## config.mk

```make
export PLATFORM = asap7
export DESIGN_NAME = spi_flash_cmd_seq
export DESIGN_NICKNAME = d
export VERILOG_FILES = /design/src/rtl/spi_flash_cmd_seq.sv
export SDC_FILE = /design/constraint.sdc
export NUM_CORES = 1
export LEC_CHECK = 0
export BUFFER_PORTS_ARGS = -buffer_cell BUFx2_ASAP7_75t_R
export CORE_MARGIN = 0.5
export CORE_UTILIZATION = 60
export CORNER = BC
export CTS_BUF_LIST = BUFx8_ASAP7_75t_R
export CTS_CLUSTER_SIZE = 20
export DETAILED_ROUTE_END_ITERATION = 7
export PLACE_DENSITY = 0.9
export RECOVER_POWER = 50
export SLEW_MARGIN = 20
export SYNTH_ARGS = -nofsm -noshare
export SYNTH_HDL_FRONTEND = slang
export SYNTH_SLANG_ARGS = --single-unit
```

## constraint.sdc

```tcl
# times in ps, capacitances in fF
create_clock -name ACLK -period 600 [get_ports ACLK]
set_input_delay 180 -clock ACLK [delete_from_list [all_inputs] [get_ports ACLK]]
set_output_delay 180 -clock ACLK [all_outputs]
set_load 5 [all_outputs]
```

## src/rtl/spi_flash_cmd_seq.sv

```systemverilog
// SPI-flash command sequencer: optional WREN, opcode plus optional address,
// optional RDSR polling until a status bit clears. Mode 0, MSB first.
module spi_flash_cmd_seq #(
    parameter int CLK_DIV  = 2,
    parameter int ADDR_W   = 24,
    parameter int POLL_BIT = 0,
    parameter int POLL_MAX = 1024,
    parameter int CS_GAP   = 4
) (
    input  logic              ACLK,
    input  logic              ARESET,
    input  logic              start,
    input  logic [7:0]        opcode,
    input  logic [ADDR_W-1:0] addr,
    input  logic              use_addr,
    input  logic              use_wren,
    input  logic              poll_en,
    output logic              busy,
    output logic              done,
    output logic              timeout,
    output logic [7:0]        status_reg,
    output logic [15:0]       poll_count,
    output logic              CS,
    output logic              CLOCK,
    output logic              MOSI,
    input  logic              MISO
);

    localparam int BC_W   = $clog2(ADDR_W + 1);
    localparam int TM_MAX = (CLK_DIV > CS_GAP) ? CLK_DIV : CS_GAP;
    localparam int TM_W   = $clog2(TM_MAX + 1);

    typedef enum logic [3:0] {
        IDLE, WREN, GAP1, CMD, ADDR, GAP2,
        POLL_CMD, POLL_RD, GAP3, FIN
    } state_t;

    state_t state_q, state_d;

    logic [TM_W-1:0]   tmr_q, tmr_d;
    logic [BC_W-1:0]   bit_q;
    logic [ADDR_W-1:0] tx_q;
    logic [7:0]        rx_q;
    logic [7:0]        opcode_q;
    logic [ADDR_W-1:0] addr_q;
    logic              use_addr_q;
    logic              poll_q;
    logic              to_q;

    logic              in_shift, in_gap, tick, gap_end;
    logic              rise, fall, last, rd_stop, load;
    logic [15:0]       cnt_inc;
    logic [7:0]        op_src;
    logic [ADDR_W-1:0] load_val;
    logic [BC_W-1:0]   load_len;

    function automatic logic is_shift(input state_t s);
        return (s == WREN) || (s == CMD) || (s == ADDR) ||
               (s == POLL_CMD) || (s == POLL_RD);
    endfunction

    always_comb begin
        in_shift = is_shift(state_q);
        in_gap   = (state_q == GAP1) || (state_q == GAP2) ||
                   (state_q == GAP3);
        tick     = (tmr_q == TM_W'(CLK_DIV - 1));
        gap_end  = in_gap && (tmr_q == TM_W'(CS_GAP - 1));
        rise     = in_shift && tick && !CLOCK;
        fall     = in_shift && tick && CLOCK;
        last     = fall && (bit_q == BC_W'(1));
        cnt_inc  = (poll_count == 16'hFFFF) ? poll_count
                                            : poll_count + 16'd1;
        rd_stop  = !rx_q[POLL_BIT] || (cnt_inc == 16'(POLL_MAX));
        busy     = (state_q != IDLE);
        done     = (state_q == FIN) && !to_q;
        timeout  = (state_q == FIN) && to_q;
    end

    always_ff @(posedge ACLK) begin
        if (ARESET) state_q <= IDLE;
        else        state_q <= state_d;
    end

    always_comb begin
        state_d = state_q;
        unique case (state_q)
            IDLE:     if (start)   state_d = use_wren ? WREN : CMD;
            WREN:     if (last)    state_d = GAP1;
            GAP1:     if (gap_end) state_d = CMD;
            CMD:      if (last)    state_d = use_addr_q ? ADDR : GAP2;
            ADDR:     if (last)    state_d = GAP2;
            GAP2:     if (gap_end) state_d = poll_q ? POLL_CMD : FIN;
            POLL_CMD: if (last)    state_d = POLL_RD;
            POLL_RD:  if (last && rd_stop) state_d = GAP3;
            GAP3:     if (gap_end) state_d = FIN;
            FIN:                   state_d = IDLE;
            default:               state_d = IDLE;
        endcase
    end

    // Segment reload: entering a shift state, or the next status byte.
    always_comb begin
        op_src   = (state_q == IDLE) ? opcode : opcode_q;
        load     = is_shift(state_d) && ((state_d != state_q) || last);
        load_val = '0;
        load_len = BC_W'(8);
        unique case (state_d)
            WREN:     load_val = ADDR_W'(8'h06) << (ADDR_W - 8);
            CMD:      load_val = ADDR_W'(op_src) << (ADDR_W - 8);
            ADDR: begin
                load_val = addr_q;
                load_len = BC_W'(ADDR_W);
            end
            POLL_CMD: load_val = ADDR_W'(8'h05) << (ADDR_W - 8);
            default:  load_val = '0;
        endcase
    end

    always_comb begin
        if (state_d != state_q) tmr_d = '0;
        else if (in_shift)      tmr_d = tick ? '0 : tmr_q + TM_W'(1);
        else if (in_gap)        tmr_d = tmr_q + TM_W'(1);
        else                    tmr_d = '0;
    end

    always_ff @(posedge ACLK) begin
        if (ARESET) begin
            CS         <= 1'b1;
            CLOCK      <= 1'b0;
            MOSI       <= 1'b0;
            status_reg <= '0;
            poll_count <= '0;
            tmr_q      <= '0;
            bit_q      <= '0;
            tx_q       <= '0;
            rx_q       <= '0;
            opcode_q   <= '0;
            addr_q     <= '0;
            use_addr_q <= 1'b0;
            poll_q     <= 1'b0;
            to_q       <= 1'b0;
        end else begin
            tmr_q <= tmr_d;
            CS    <= !is_shift(state_d);

            if (!is_shift(state_d) || (state_d != state_q))
                CLOCK <= 1'b0;
            else if (tick)
                CLOCK <= !CLOCK;

            if (load) begin
                tx_q  <= load_val;
                bit_q <= load_len;
            end else if (fall) begin
                tx_q  <= tx_q << 1;
                bit_q <= bit_q - BC_W'(1);
            end

            if (!is_shift(state_d)) MOSI <= 1'b0;
            else if (load)          MOSI <= load_val[ADDR_W-1];
            else if (fall)          MOSI <= tx_q[ADDR_W-2];

            if (rise && (state_q == POLL_RD))
                rx_q <= {rx_q[6:0], MISO};

            if (last && (state_q == POLL_RD)) begin
                status_reg <= rx_q;
                poll_count <= cnt_inc;
                if (rx_q[POLL_BIT] && (cnt_inc == 16'(POLL_MAX)))
                    to_q <= 1'b1;
            end

            if ((state_q == IDLE) && start) begin
                opcode_q   <= opcode;
                addr_q     <= addr;
                use_addr_q <= use_addr;
                poll_q     <= poll_en;
                poll_count <= '0;
                to_q       <= 1'b0;
            end
        end
    end

endmodule

```

Word-level counts from Yosys, hierarchy flattened
Cells that the tools add are included.
{ "word_totals": {"register_bits": 105, "input_bits": 39, "word_cells": 103} }
{ "op_classes": {"addsub": 3, "n_eq_ne": 20, "mux": 26, "n_bitwise": 1, "reduce_logical": 38} }
{ "ops": {"columns": ["op", "count"], "rows": [
  ["case mux 24 bit (4 select lines)", 1],
  ["two-way mux 23 bit", 2],
  ["two-way mux 4 bit", 10],
  ["case mux 4 bit (9 select lines)", 1],
  ["== test 4 x 3 -> 1 bit, second input constant", 7],
  ["adder 16 x 1 -> 16 bit, second input constant", 1],
  ["== test 16 x 11 -> 1 bit, second input constant", 1],
  ["== test 16 bit, second input constant", 1],
  ["two-way mux 16 bit", 1],
  ["two-way mux 5 bit", 3],
  ["logical AND 1 bit", 13],
  ["logical OR 1 bit", 13],
  ["== test 4 x 2 -> 1 bit, second input constant", 3],
  ["two-way mux 3 bit", 3],
  ["== test 4 x 1 -> 1 bit, second input constant", 2],
  ["== test 4 bit, second input constant", 2],
  ["two-way mux 8 bit", 1],
  ["OR reduction 2 bit", 4],
  ["== test 5 x 1 -> 1 bit, second input constant", 1],
  ["subtractor 5 x 1 -> 5 bit, second input constant", 1],
  ["zero test 1 bit", 4],
  ["zero test 4 bit", 1],
  ["inequality test 4 bit", 1],
  ["nonzero test 4 bit", 1],
  ["other kinds (8)", 10]
]} }

Longest topological paths before layout
Gate-level depths: netlist of the first run.
{ "depth": {"ltp_word": 19, "mapped_depth": 14} }

Worst setup path after synthesis of the first run
OpenSTA, ideal clock, no wires.
{ "synth_path": {"kind": "in2reg", "start": "input start", "end": "register tx_q[15]", "setup_ps": 11.1, "arrival_time_ps": 393.3, "path_slack_ps": 195.6, "stages": 12, "n_path_buf": 3, "path_cell_list": "AND2x2 OA21x2 OAI21x1 OA211x2 BUFx2 AOI21x1 AOI221x1 AOI21x1 OR2x2 BUFx6f BUFx12f OAI22x1"} }
{ "synth_between": {"elab_chain_len": 9, "elab_cells_between_ends": 17, "classes_between": "eq/ne: 6; mux: 4; reduce/logical: 7"} }
{ "synth_rtl": {"columns": ["element", "line_no", "rtl"], "rows": [
  ["start: declaration", "12", "input logic start,"],
  ["two-way mux 4 bit *", "87", "IDLE: if (start) state_d = use_wren ? WREN : CMD;"],
  ["case mux 4 bit (9 select lines) *", "86", "unique case (state_q)"],
  ["== test 4 x 1 -> 1 bit or == test 4 x 2 -> 1 bit (tied branches)", "58, 107", null],
  ["logical OR 1 bit (3 in a row)", "58", "return (s == WREN) || (s == CMD) || (s == ADDR) ||"],
  ["logical OR 1 bit", "59", "(s == POLL_CMD) || (s == POLL_RD);"],
  ["logical AND 1 bit", "104", "load = is_shift(state_d) && ((state_d != state_q) || last);"],
  ["two-way mux 23 bit or nonzero test 2 bit (tied branches)", null, null],
  ["end signal: assignment", "152", "tx_q <= load_val;"],
  ["end signal: assignment", "155", "tx_q <= tx_q << 1;"],
  ["end: declaration", "42", "logic [ADDR_W-1:0] tx_q;"]
]} }
Every way passes the cells marked *; elsewhere a longest branch is shown, timed or not.
A chain may end at the register's enable or synchronous reset.

Final worst setup path of the first run
{ "layout_path": {"start": "register state_q[3]", "end": "register tx_q[13]"} }
{ "layout_between": {"elab_chain_len": 18, "elab_cells_between_ends": 45, "classes_between": "eq/ne: 14; mux: 12; reduce/logical: 19"} }
{ "layout_rtl": {"columns": ["element", "line_no", "rtl"], "rows": [
  ["start: declaration", "38", "state_t state_q, state_d;"],
  ["start signal: assignment", "81", "else state_q <= state_d;"],
  ["== test 4 x 1 -> 1 bit or == test 4 x 2 -> 1 bit (tied branches)", "58, 86", null],
  ["logical OR 1 bit (3 in a row)", "58", null],
  ["logical OR 1 bit", "59", null],
  ["logical AND 1 bit (2 in a row)", "69", "fall = in_shift && tick && CLOCK;"],
  ["logical AND 1 bit", "70", "last = fall && (bit_q == BC_W'(1));"],
  ["logical AND 1 bit", "94", "POLL_RD: if (last && rd_stop) state_d = GAP3;"],
  ["two-way mux 4 bit", "94", null],
  ["case mux 4 bit (9 select lines)", "86", null],
  ["== test 4 x 1 -> 1 bit or == test 4 x 2 -> 1 bit (tied branches)", "58, 107", null],
  ["logical OR 1 bit (3 in a row)", "58", null],
  ["logical OR 1 bit", "59", null],
  ["logical AND 1 bit", "104", null],
  ["two-way mux 23 bit or nonzero test 2 bit (tied branches)", null, null]
]} }
Parallel ways exist; a longest one is shown, timed or not.

==> summary.txt, run 1 <==
Outcome -> complete, no violations
Mapped cell area -> 79.62 um2
Cts bufs inserted -> 9
Gr usage total -> 0.1193
First-pass GRT wire length -> 2.377 mm
RSZ-0062 raised after global routing -> no
Area delta synth->final -> 8.076%
# port buffers -> 68
Slowest CP cell -> OR3x1
Fillers -> 614
DR top layer -> M5
Placed inst area -> 83.85 um2
Cell mode on critical path -> OR3x1
Warnings from Yosys -> 1
Clock Sink Count -> 105
CTS max path bufs -> 2
M2 wire length -> 541 um
PwrDens -> 6442 nW/um2
Critical Path Source Type -> flip-flop
TritonCTS clock tree -> built
Wire length per cell -> 1.981 um
Vias post-DR -> 5694
Total wire length -> 1.464 mm
CP cell instances -> INVx1 -> OR3x1 -> OR3x1 -> BUFx2 -> OR3x1 -> OR5x1 -> AO21x1 -> AOI221x1 -> AOI21x1 -> OR2x2 -> OAI22x1
Clock latency on the worst-skew pair -> 44 ps
Vias in the first global route -> 5165
Routability-driven placement congestion ratio -> 0.6001
Post-Route Utilization -> 0.6628
Syn_nets -> 647
CP Class -> reg2reg
Leak -> 54.82 nW
Worst VDD drop -> 2.019 mV
Worst path buffer plus inverter count -> 2
Design area -> 86.05 um2
Rel. slew slack -> 0.3895
Final Net Count -> 689
Setup crit end kind -> flip-flop
CP Max Fanout -> 31
Flops & latches, synth -> 105
# DRC -> 0
Gr ovfl total -> 0
Worst Slack Setup Final -> 85.50 ps
Drt via density -> 7.705
CP required -> 629 ps
Footprint of the multi-input gates -> 43.19 um2
CP Launch Point -> state_q[3]
Pre-CTS WS -> 115.5 ps
Crit-path leading delay family -> simple AND/OR/NAND/NOR gates
N_diodes -> 0
Max cap viols -> 0
Synth top area share -> 0.3845
Clock skew -> 3.542 ps
Fmax -> 1944 MHz
Ys flop type -> DFFHQNx1
Max-slew violation count -> 0
Post-Syn Area per Cell -> 0.1310 um2
Hold Crit Class -> reg2reg
Dpl hpwl -> 1.066 mm
Synth area leader -> DFFHQNx1
Biggest registers after layout -> addr_q: 24 flops, tx_q: 23 flops, poll_count: 16 flops
Row count -> 42
Area of the core -> 129.8 um2
Flip-flop count of the largest register after layout -> 24
Unique cell type count in the Yosys netlist -> 37
Horiz. Die Dim -> 12.52 um
Post-CTS Resized -> 0
WL M3 -> 731 um
Post-DRT Antenna Nets -> 0
Beginning of the worst hold path -> addr_q[14]
Worst Tran Pin Value -> 195.3 ps
M4 wire length -> 155 um
Setup Viol. Count Final -> 0
Clock Tree Root -> BUFx8
Commonest non-fill, non-tap cell in the layout -> DFFHQNx1
First DRT Iteration DRCs -> 215
Die area -> 156.7 um2
Sequential share of the synthesized area -> 0.3845
Worst path max stage delay -> 82 ps
Area contributors post-synth -> DFFHQNx1, OA211x2, NAND2x1
Sequential Area -> 30.62 um2
Setup tns final -> 0 ps
Layout cell share with drive strength beyond 1 -> 0.3740
Hold-fix buffers at CTS -> 0
Part of the cycle the worst path needs -> 0.8575
Largest net degree at the start of global routing -> 58
H-tree levels -> 3
Post-CTS setup buffers -> 0
Most flops, register -> addr_q
First-pass detailed-route iteration total -> 4
Clk slew on worst S/H paths -> 18 ps
Initial Util -> 0.6133
I/O pin total -> 69
Ys async rst share -> 0
Die H -> 12.52 um
Mapped Cells -> 608
Crit path time final -> 514.5 ps
Overall Power -> 0.5544 mW
Hold Vio Cnt, Final -> 0
CP Data Arrival Time -> 544 ps
Commonest cells after routing, fill and taps aside -> DFFHQNx1, NAND2x1, OA211x2
Worst r2r src -> state_q[3]
## synth_stat cells, types with 2 or more instances
library cell and number:
DFFHQNx1 105, NAND2x1 76, OA211x2 70, INVx1 52
AO21x1 39, AND2x2 36, BUFx2 36, OR3x1 22
NOR2x1 19, AND3x1 16, OAI22x1 16, OA21x2 15
OAI21x1 15, OR2x2 15, AOI21x1 10, OR5x1 8
OR4x1 7, AND4x1 5, AND5x1 5, AOI211x1 5
OA22x2 5, NOR3x1 4, XNOR2x2 4, BUFx6f 3
XOR2x2 3, AO32x1 2, AOI221x1 2, BUFx12f 2
NOR2x2 2, OR4x2 2
## path summary, 6_finish.rpt
kind              end  slack (ps)  depth (start not counted)
min reg2reg  tx_q[14]          35                          1
max          tx_q[13]          85                         11
max reg2reg  tx_q[13]          85                         11
min          tx_q[14]          35                          1
## power by group
| part | leakage [nW] | internal [mW] | switching (mW) |
|---|---|---|---|
| Combinational | 35.8 | 0.0401 | 0.0448 |
| Clock | 1.88 | 0.0763 | 0.0997 |
| Sequential | 17.1 | 0.282 | 0.0116 |
## logic make-up (layout without fill, tap and decap cells)
| logic type | count (synthesis) | after routing | synth area share |
|---|---|---|---|
| flip-flops | 105 | 105 | 0.3845 |
| buffers and inverters | 93 | 140 | 0.07361 |
| XOR/XNOR | 7 | 7 | 0.01410 |
| AND/OR/NAND/NOR | 220 | 220 | 0.2586 |
| AO/OA/AOI/OAI | 183 | 183 | 0.2692 |
## through the flow
step	std cells	hold WS [ps]
global route	739	36.72
floorplan	608	35.74
finish	739	34.62
global placement	723	37.29
detailed placement	723	36.83
CTS	739	35.64
## metal layers
metal	GRT usage	vias to the layer above
M4	0.03521	52
M7	0	-
M2	0.2820	3029
M3	0.2372	391
M1	-	2222
M5	0.02853	0
M6	0	0
## area by class of cell
class                           count  share of cell area
Clock buffer                        9             0.01830
Clock inverter                      7            0.007625
Inverter                           52             0.02643
Multi-Input combinational cell    410              0.5019
Sequential cell                   105              0.3558
Tap cell                           84             0.02846
Timing Repair Buffer               72             0.06150
(Power assumes the default switching activity.)
==> inputs of run 2 (changes only) <==
--- a/config.mk
+++ b/config.mk
@@ -12,6 +12,7 @@
 export CTS_BUF_LIST = BUFx8_ASAP7_75t_R
 export CTS_CLUSTER_SIZE = 20
 export DETAILED_ROUTE_END_ITERATION = 7
+export MAX_ROUTING_LAYER = M5
 export PLACE_DENSITY = 0.9
 export RECOVER_POWER = 50
 export SLEW_MARGIN = 20
==> run 2 against run 1 <==
Against the previous run: total power down 1.1%; combinational power about the same; sequential power about the same; die area unchanged; hold slack better by 0.24 ps; maximum frequency up 0.81%; sequential share of layout area about the same; register-to-register slack better by 4 ps; wire length down 0.48%; utilization about the same; clock skew down 0.32 ps; highest routed layer unchanged.
==> summary.txt, run 2 (synthesized netlist as in run 1, its figures left out) <==
PwrDens -> 6366 nW/um2 (-1.2%)
Most flops, register -> addr_q
Largest net degree at the start of global routing -> 58 (unchanged)
Worst VDD drop -> 2.068 mV (+2.4%)
Cell mode on critical path -> OR3x1
Drt via density -> 7.730 (+0.33%)
Total wire length -> 1.457 mm (-0.48%)
Worst path max stage delay -> 79 ps (-3 ps)
Setup tns final -> 0 ps (unchanged)
Leak -> 54.65 nW (-0.32%)
Clock Tree Root -> BUFx8
Clock skew -> 3.224 ps (-0.3180 ps)
Flip-flop count of the largest register after layout -> 24 (unchanged)
Row count -> 42 (unchanged)
Overall Power -> 0.5481 mW (-1.1%)
M2 wire length -> 552 um (+2.0%)
Commonest cells after routing, fill and taps aside -> DFFHQNx1, NAND2x1, BUFx2
# port buffers -> 68 (unchanged)
N_diodes -> 0 (unchanged)
Dpl hpwl -> 1.043 mm (-2.2%)
Hold-fix buffers at CTS -> 0 (unchanged)
Final Net Count -> 689 (unchanged)
Outcome -> complete, no violations
Max cap viols -> 0 (unchanged)
Clock share of power -> 0.310 (-0.008)
Wire length per cell -> 1.974 um (-0.34%)
First DRT Iteration DRCs -> 191 (-11%)
Slowest CP cell -> OR3x1
Biggest registers after layout -> addr_q: 24 flops, tx_q: 23 flops, poll_count: 16 flops
Flop pwr share -> 0.535 (+0.006)
Internal power -> 0.3963 mW (-0.47%)
Crit-path leading delay family -> simple AND/OR/NAND/NOR gates
Post-CTS setup buffers -> 0 (unchanged)
Die H -> 12.52 um (unchanged)
First-pass detailed-route iteration total -> 4 (unchanged)
Vias post-DR -> 5705 (+0.19%)
Hold Crit Class -> reg2reg
# DRC -> 0 (unchanged)
Post-DRT Antenna Nets -> 0 (unchanged)
Rel. slew slack -> 0.4186 (+0.02903)
Hold Vio Cnt, Final -> 0 (unchanged)
Setup Viol. Count Final -> 0 (unchanged)
Sw power -> 0.1517 mW (-2.8%)
Routability-driven placement congestion ratio -> 0.6348 (+5.8%)
Max-slew violation count -> 0 (unchanged)
Clock latency on the worst-skew pair -> 43 ps (about the same)
Critical Path Source Type -> flip-flop
Part of the cycle the worst path needs -> 0.8506 (-0.006884)
Worst path buffer plus inverter count -> 2 (unchanged)
Die area -> 156.7 um2 (unchanged)
Footprint of the multi-input gates -> 43.19 um2 (unchanged)
Vias in the first global route -> 5169 (+0.077%)
Gr ovfl total -> 0 (unchanged)
CTS max path bufs -> 2 (unchanged)
Area of the core -> 129.8 um2 (unchanged)
Area delta synth->final -> 8.131% (about the same)
Crit path time final -> 510.4 ps (-4.130 ps)
Initial Util -> 0.6133 (unchanged)
Setup crit end kind -> flip-flop
CP Class -> reg2reg
Gr usage total -> 0.1530 (+0.03370)
DR top layer -> M5
M4 wire length -> 155 um (unchanged)
CP required -> 629 ps (about the same)
TritonCTS clock tree -> built
WL M3 -> 713 um (-2.5%)
Switch share -> 0.2768 (-0.004804)
First-pass GRT wire length -> 2.358 mm (-0.80%)
RSZ-0062 raised after global routing -> no
Power share of the combinational group -> 0.154 (about the same)
Fmax -> 1959 MHz (+0.81%)
Clk slew on worst S/H paths -> 16 ps (-2 ps)
Post-CTS Resized -> 0 (unchanged)
Horiz. Die Dim -> 12.52 um (unchanged)
CP Max Fanout -> 31 (unchanged)
Layout cell share with drive strength beyond 1 -> 0.3731 (-0.0009571)
CP cell instances -> INVx1 -> OR3x1 -> OR3x1 -> BUFx2 -> OR3x1 -> OR5x1 -> AO21x1 -> AOI221x1 -> AOI21x1 -> OR2x2 -> OAI22x1
Commonest non-fill, non-tap cell in the layout -> DFFHQNx1
Design area -> 86.09 um2 (about the same)
CP Data Arrival Time -> 540 ps (-4 ps)
I/O pin total -> 69 (unchanged)
Clock Sink Count -> 105 (unchanged)
Worst Tran Pin Value -> 186.1 ps (-9.291 ps)
H-tree levels -> 3 (unchanged)
Placed inst area -> 83.85 um2 (unchanged)
Sequential Area -> 30.62 um2 (unchanged)
Cts bufs inserted -> 9 (unchanged)
Fillers -> 651 (+6.0%)
run 2: changes by cell type in the layout (fill, tap and decap cells not counted), sizes merged:
cell and delta:
CKINVDC +1, INV -2
run 2: path summary, 6_finish.rpt:
kind,start,endpoint,slack [ps],depth (start not counted)
setup reg to reg,state_q[3],tx_q[14],90,11
hold / removal,addr_q[13],tx_q[13],35,1
hold reg to reg,addr_q[13],tx_q[13],35,1
setup / recovery,state_q[3],tx_q[14],90,11
run 2: stage by stage:
step / util / setup WS (ps) / cells / hold slack [ps]
after floorplan: - / 195.6 / 608 / 35.74
after global placement: 0.6459 / 126.8 / 723 / 37.34
after detailed placement: 0.6459 / 115.9 / 723 / 36.90
after CTS: 0.6636 / 108.1 / 738 / 36.02
after global routing: 0.6632 / 72.97 / 738 / 36.95
final: 0.6632 / 89.63 / 738 / 34.86
run 2: layout make-up:
class / instances / area share
multi-input cells: 410 / 0.5016
flip-flops and latches: 105 / 0.3556
repair buffers: 72 / 0.06113
well taps: 84 / 0.02845
inverters: 52 / 0.02642
clock buffers: 9 / 0.01829
clock inverters: 6 / 0.008467
run 2: power groups by stage:
stage               Sequential (mW)  Clock (mW)  Combinational, mW
floorplan                     0.300           0             0.0752
global placement              0.302           0             0.0826
detailed placement            0.303           0             0.0836
CTS                           0.294       0.171             0.0841
global route                  0.294       0.178             0.0881
finish                        0.293       0.170             0.0846
run 2: layer usage:
| metal | track usage | up-vias |
|---|---|---|
| M6 | - | 0 |
| M1 | - | 2221 |
| M3 | 0.2273 | 383 |
| M2 | 0.2826 | 3048 |
| M4 | 0.03782 | 53 |
| M7 | - | - |
| M5 | 0.02853 | 0 |
==> inputs of run 3 (changes only) <==
--- a/config.mk
+++ b/config.mk
@@ -5,7 +5,7 @@
 export SDC_FILE = /design/constraint.sdc
 export NUM_CORES = 1
 export LEC_CHECK = 0
-export BUFFER_PORTS_ARGS = -buffer_cell BUFx2_ASAP7_75t_R
+export BUFFER_PORTS_ARGS = -buffer_cell BUFx4_ASAP7_75t_R
 export CORE_MARGIN = 0.5
 export CORE_UTILIZATION = 60
 export CORNER = BC
==> run 3 against run 2 <==
Against the previous run: wire length is 0.21% lower; non-clock buffer count did not move; clock power grew 8%; critical path depth stayed put; maximum frequency decreased by 0.56%; hold slack gained 1.3 ps; sequential share of layout area is 0.98 points lower; critical path type unchanged.
==> summary.txt, run 3 (synthesized netlist as in run 1, its figures left out) <==
WL M3 -> 703 um (-1.4%)
Slowest CP cell -> OR3x1
Cts bufs inserted -> 9 (unchanged)
Worst path max stage delay -> 81 ps (+2 ps)
CP Data Arrival Time -> 542 ps (+2 ps)
Hold WS -> 36.20 ps (+1.346 ps)
First-pass detailed-route iteration total -> 4 (unchanged)
Post-DRT Antenna Nets -> 0 (unchanged)
Drt via density -> 7.545 (-2.4%)
Horiz. Die Dim -> 12.52 um (unchanged)
Clock Tree Root -> BUFx8
PwrDens -> 6383 nW/um2 (+0.27%)
Dpl cells -> 723 (unchanged)
Part of the cycle the worst path needs -> 0.8554 (+0.004760)
Commonest cells after routing, fill and taps aside -> DFFHQNx1, NAND2x1, OA211x2
Max-slew violation count -> 0 (unchanged)
Row count -> 42 (unchanged)
Clock skew -> 3.695 ps (+0.4706 ps)
Dpl hpwl -> 1.054 mm (+1.0%)
Setup tns final -> 0 ps (unchanged)
Outcome -> complete, no violations
Initial Util -> 0.6133 (unchanged)
Vias post-DR -> 5576 (-2.3%)
Clk slew on worst S/H paths -> 16 ps (about the same)
Total wire length -> 1.454 mm (-0.21%)
Leak -> 57.29 nW (+4.8%)
Post-CTS setup buffers -> 0 (unchanged)
Layout cell share with drive strength beyond 1 -> 0.3740 (+0.0009571)
M4 wire length -> 142 um (-8.4%)
Biggest registers after layout -> addr_q: 24 flops, tx_q: 23 flops, poll_count: 16 flops
Post-Route Utilization -> 0.6819 (+0.01876)
Footprint of the multi-input gates -> 43.19 um2 (unchanged)
Max cap viols -> 0 (unchanged)
Crit-path leading delay family -> simple AND/OR/NAND/NOR gates
Die area -> 156.7 um2 (unchanged)
Hold path depth -> 1 (unchanged)
# port buffers -> 68 (unchanged)
Worst VDD drop -> 2.141 mV (+3.6%)
Worst reg-to-reg path cell count -> 11 (unchanged)
RSZ-0062 raised after global routing -> no
Sequential Area -> 30.62 um2 (unchanged)
Critical Path Source Type -> flip-flop
Hold-fix buffers at CTS -> 0 (unchanged)
Hold Crit Class -> reg2reg
CP Class -> reg2reg
Vias in the first global route -> 5198 (+0.56%)
Number of cells on the critical path -> 11 (unchanged)
H-tree levels -> 3 (unchanged)
Gr usage total -> 0.1549 (+0.001902)
Clock Sink Count -> 105 (unchanged)
TritonCTS clock tree -> built
DR top layer -> M5
Fmax -> 1948 MHz (-0.56%)
Area of the core -> 129.8 um2 (unchanged)
CP Max Fanout -> 31 (unchanged)
Crit path time final -> 513.2 ps (+2.856 ps)
First DRT Iteration DRCs -> 167 (-13%)
Die H -> 12.52 um (unchanged)
Routability-driven placement congestion ratio -> 0.6525 (+2.8%)
Largest net degree at the start of global routing -> 49 (-16%)
CP cell instances -> INVx1 -> OR3x1 -> OR3x1 -> BUFx2 -> OR3x1 -> OR5x1 -> AND2x2 -> AOI221x1 -> AOI21x1 -> OR2x2 -> OAI22x1
Hold Vio Cnt, Final -> 0 (unchanged)
Most flops, register -> addr_q
Commonest non-fill, non-tap cell in the layout -> DFFHQNx1
I/O pin total -> 69 (unchanged)
Setup Viol. Count Final -> 0 (unchanged)
Fillers -> 627 (-3.7%)
Area delta synth->final -> 11.19%
Setup crit end kind -> flip-flop
N_diodes -> 0 (unchanged)
Flip-flop count of the largest register after layout -> 24 (unchanged)
CP required -> 629 ps (about the same)
Rel. slew slack -> 0.3961 (-0.02247)
Worst path buffer plus inverter count -> 2 (unchanged)
Worst Tran Pin Value -> 193.2 ps (+7.190 ps)
Gr ovfl total -> 0 (unchanged)
# DRC -> 0 (unchanged)
Wire length per cell -> 1.968 um (-0.34%)
M2 wire length -> 569 um (+3.1%)
Cell mode on critical path -> OR3x1
Clock latency on the worst-skew pair -> 44 ps (about the same)
Layout Cells excl Fill -> 739 (+0.14%)
CTS max path bufs -> 2 (unchanged)
Post-CTS Resized -> 0 (unchanged)
Final Net Count -> 689 (unchanged)
First-pass GRT wire length -> 2.387 mm (+1.2%)
run 3: cell types whose count changed in the layout (fill, tap and decap cells not counted), moves of 2 or more:
cell | before | now
BUFx4 | 0 | 68
INVx5 | 2 | 0
INVx2 | 2 | 0
BUFx2 | 71 | 3
run 3: report_power, final:
part	internal [mW]	total (mW)	leakage, nW	switching, mW
registers	0.282	0.293	17.1	0.0116
clock network	0.0832	0.183	1.99	0.0999
logic	0.0439	0.0885	38.2	0.0445
run 3: cell type report:
type / count / share of cell area
clock buffer: 10 / 0.01976
multi-input combinational: 410 / 0.4878
sequential: 105 / 0.3458
inverter: 52 / 0.02569
clock inverter: 6 / 0.01136
timing repair buffer: 72 / 0.08185
tap: 84 / 0.02767
run 3: worst register-to-register path, delay by kind of cell, from the launching register on:
kind            cells  stage delay [ps]
buf+inv             2               68
compound gates      3               93
flops               1               65
simple gates        6              272
run 3: stage by stage:
stage / instance area, um2 / power [mW] / worst slack [ps]
after floorplan: 79.62 / 0.3756 / 195.6
after global placement: 85.83 / 0.3892 / 126.6
after detailed placement: 85.83 / 0.3905 / 117.0
after CTS: 88.59 / 0.5661 / 107.5
after global routing: 88.53 / 0.5791 / 71.72
final: 88.53 / 0.5651 / 86.77
run 3: final timing paths:
check | startpoint | to | slack (ps)
setup / recovery | state_q[3] | tx_q[12] | 87
hold / removal | addr_q[13] | tx_q[13] | 36
setup reg to reg | state_q[3] | tx_q[12] | 87
hold reg to reg | addr_q[13] | tx_q[13] | 36
run 3: routing by layer:
| layer | up-vias | track usage |
|---|---|---|
| M4 | 61 | 0.04251 |
| M2 | 2964 | 0.2848 |
| M1 | 2222 | - |
| M5 | 0 | 0.02689 |
| M6 | 0 | - |
| M3 | 329 | 0.2293 |
| M7 | - | - |
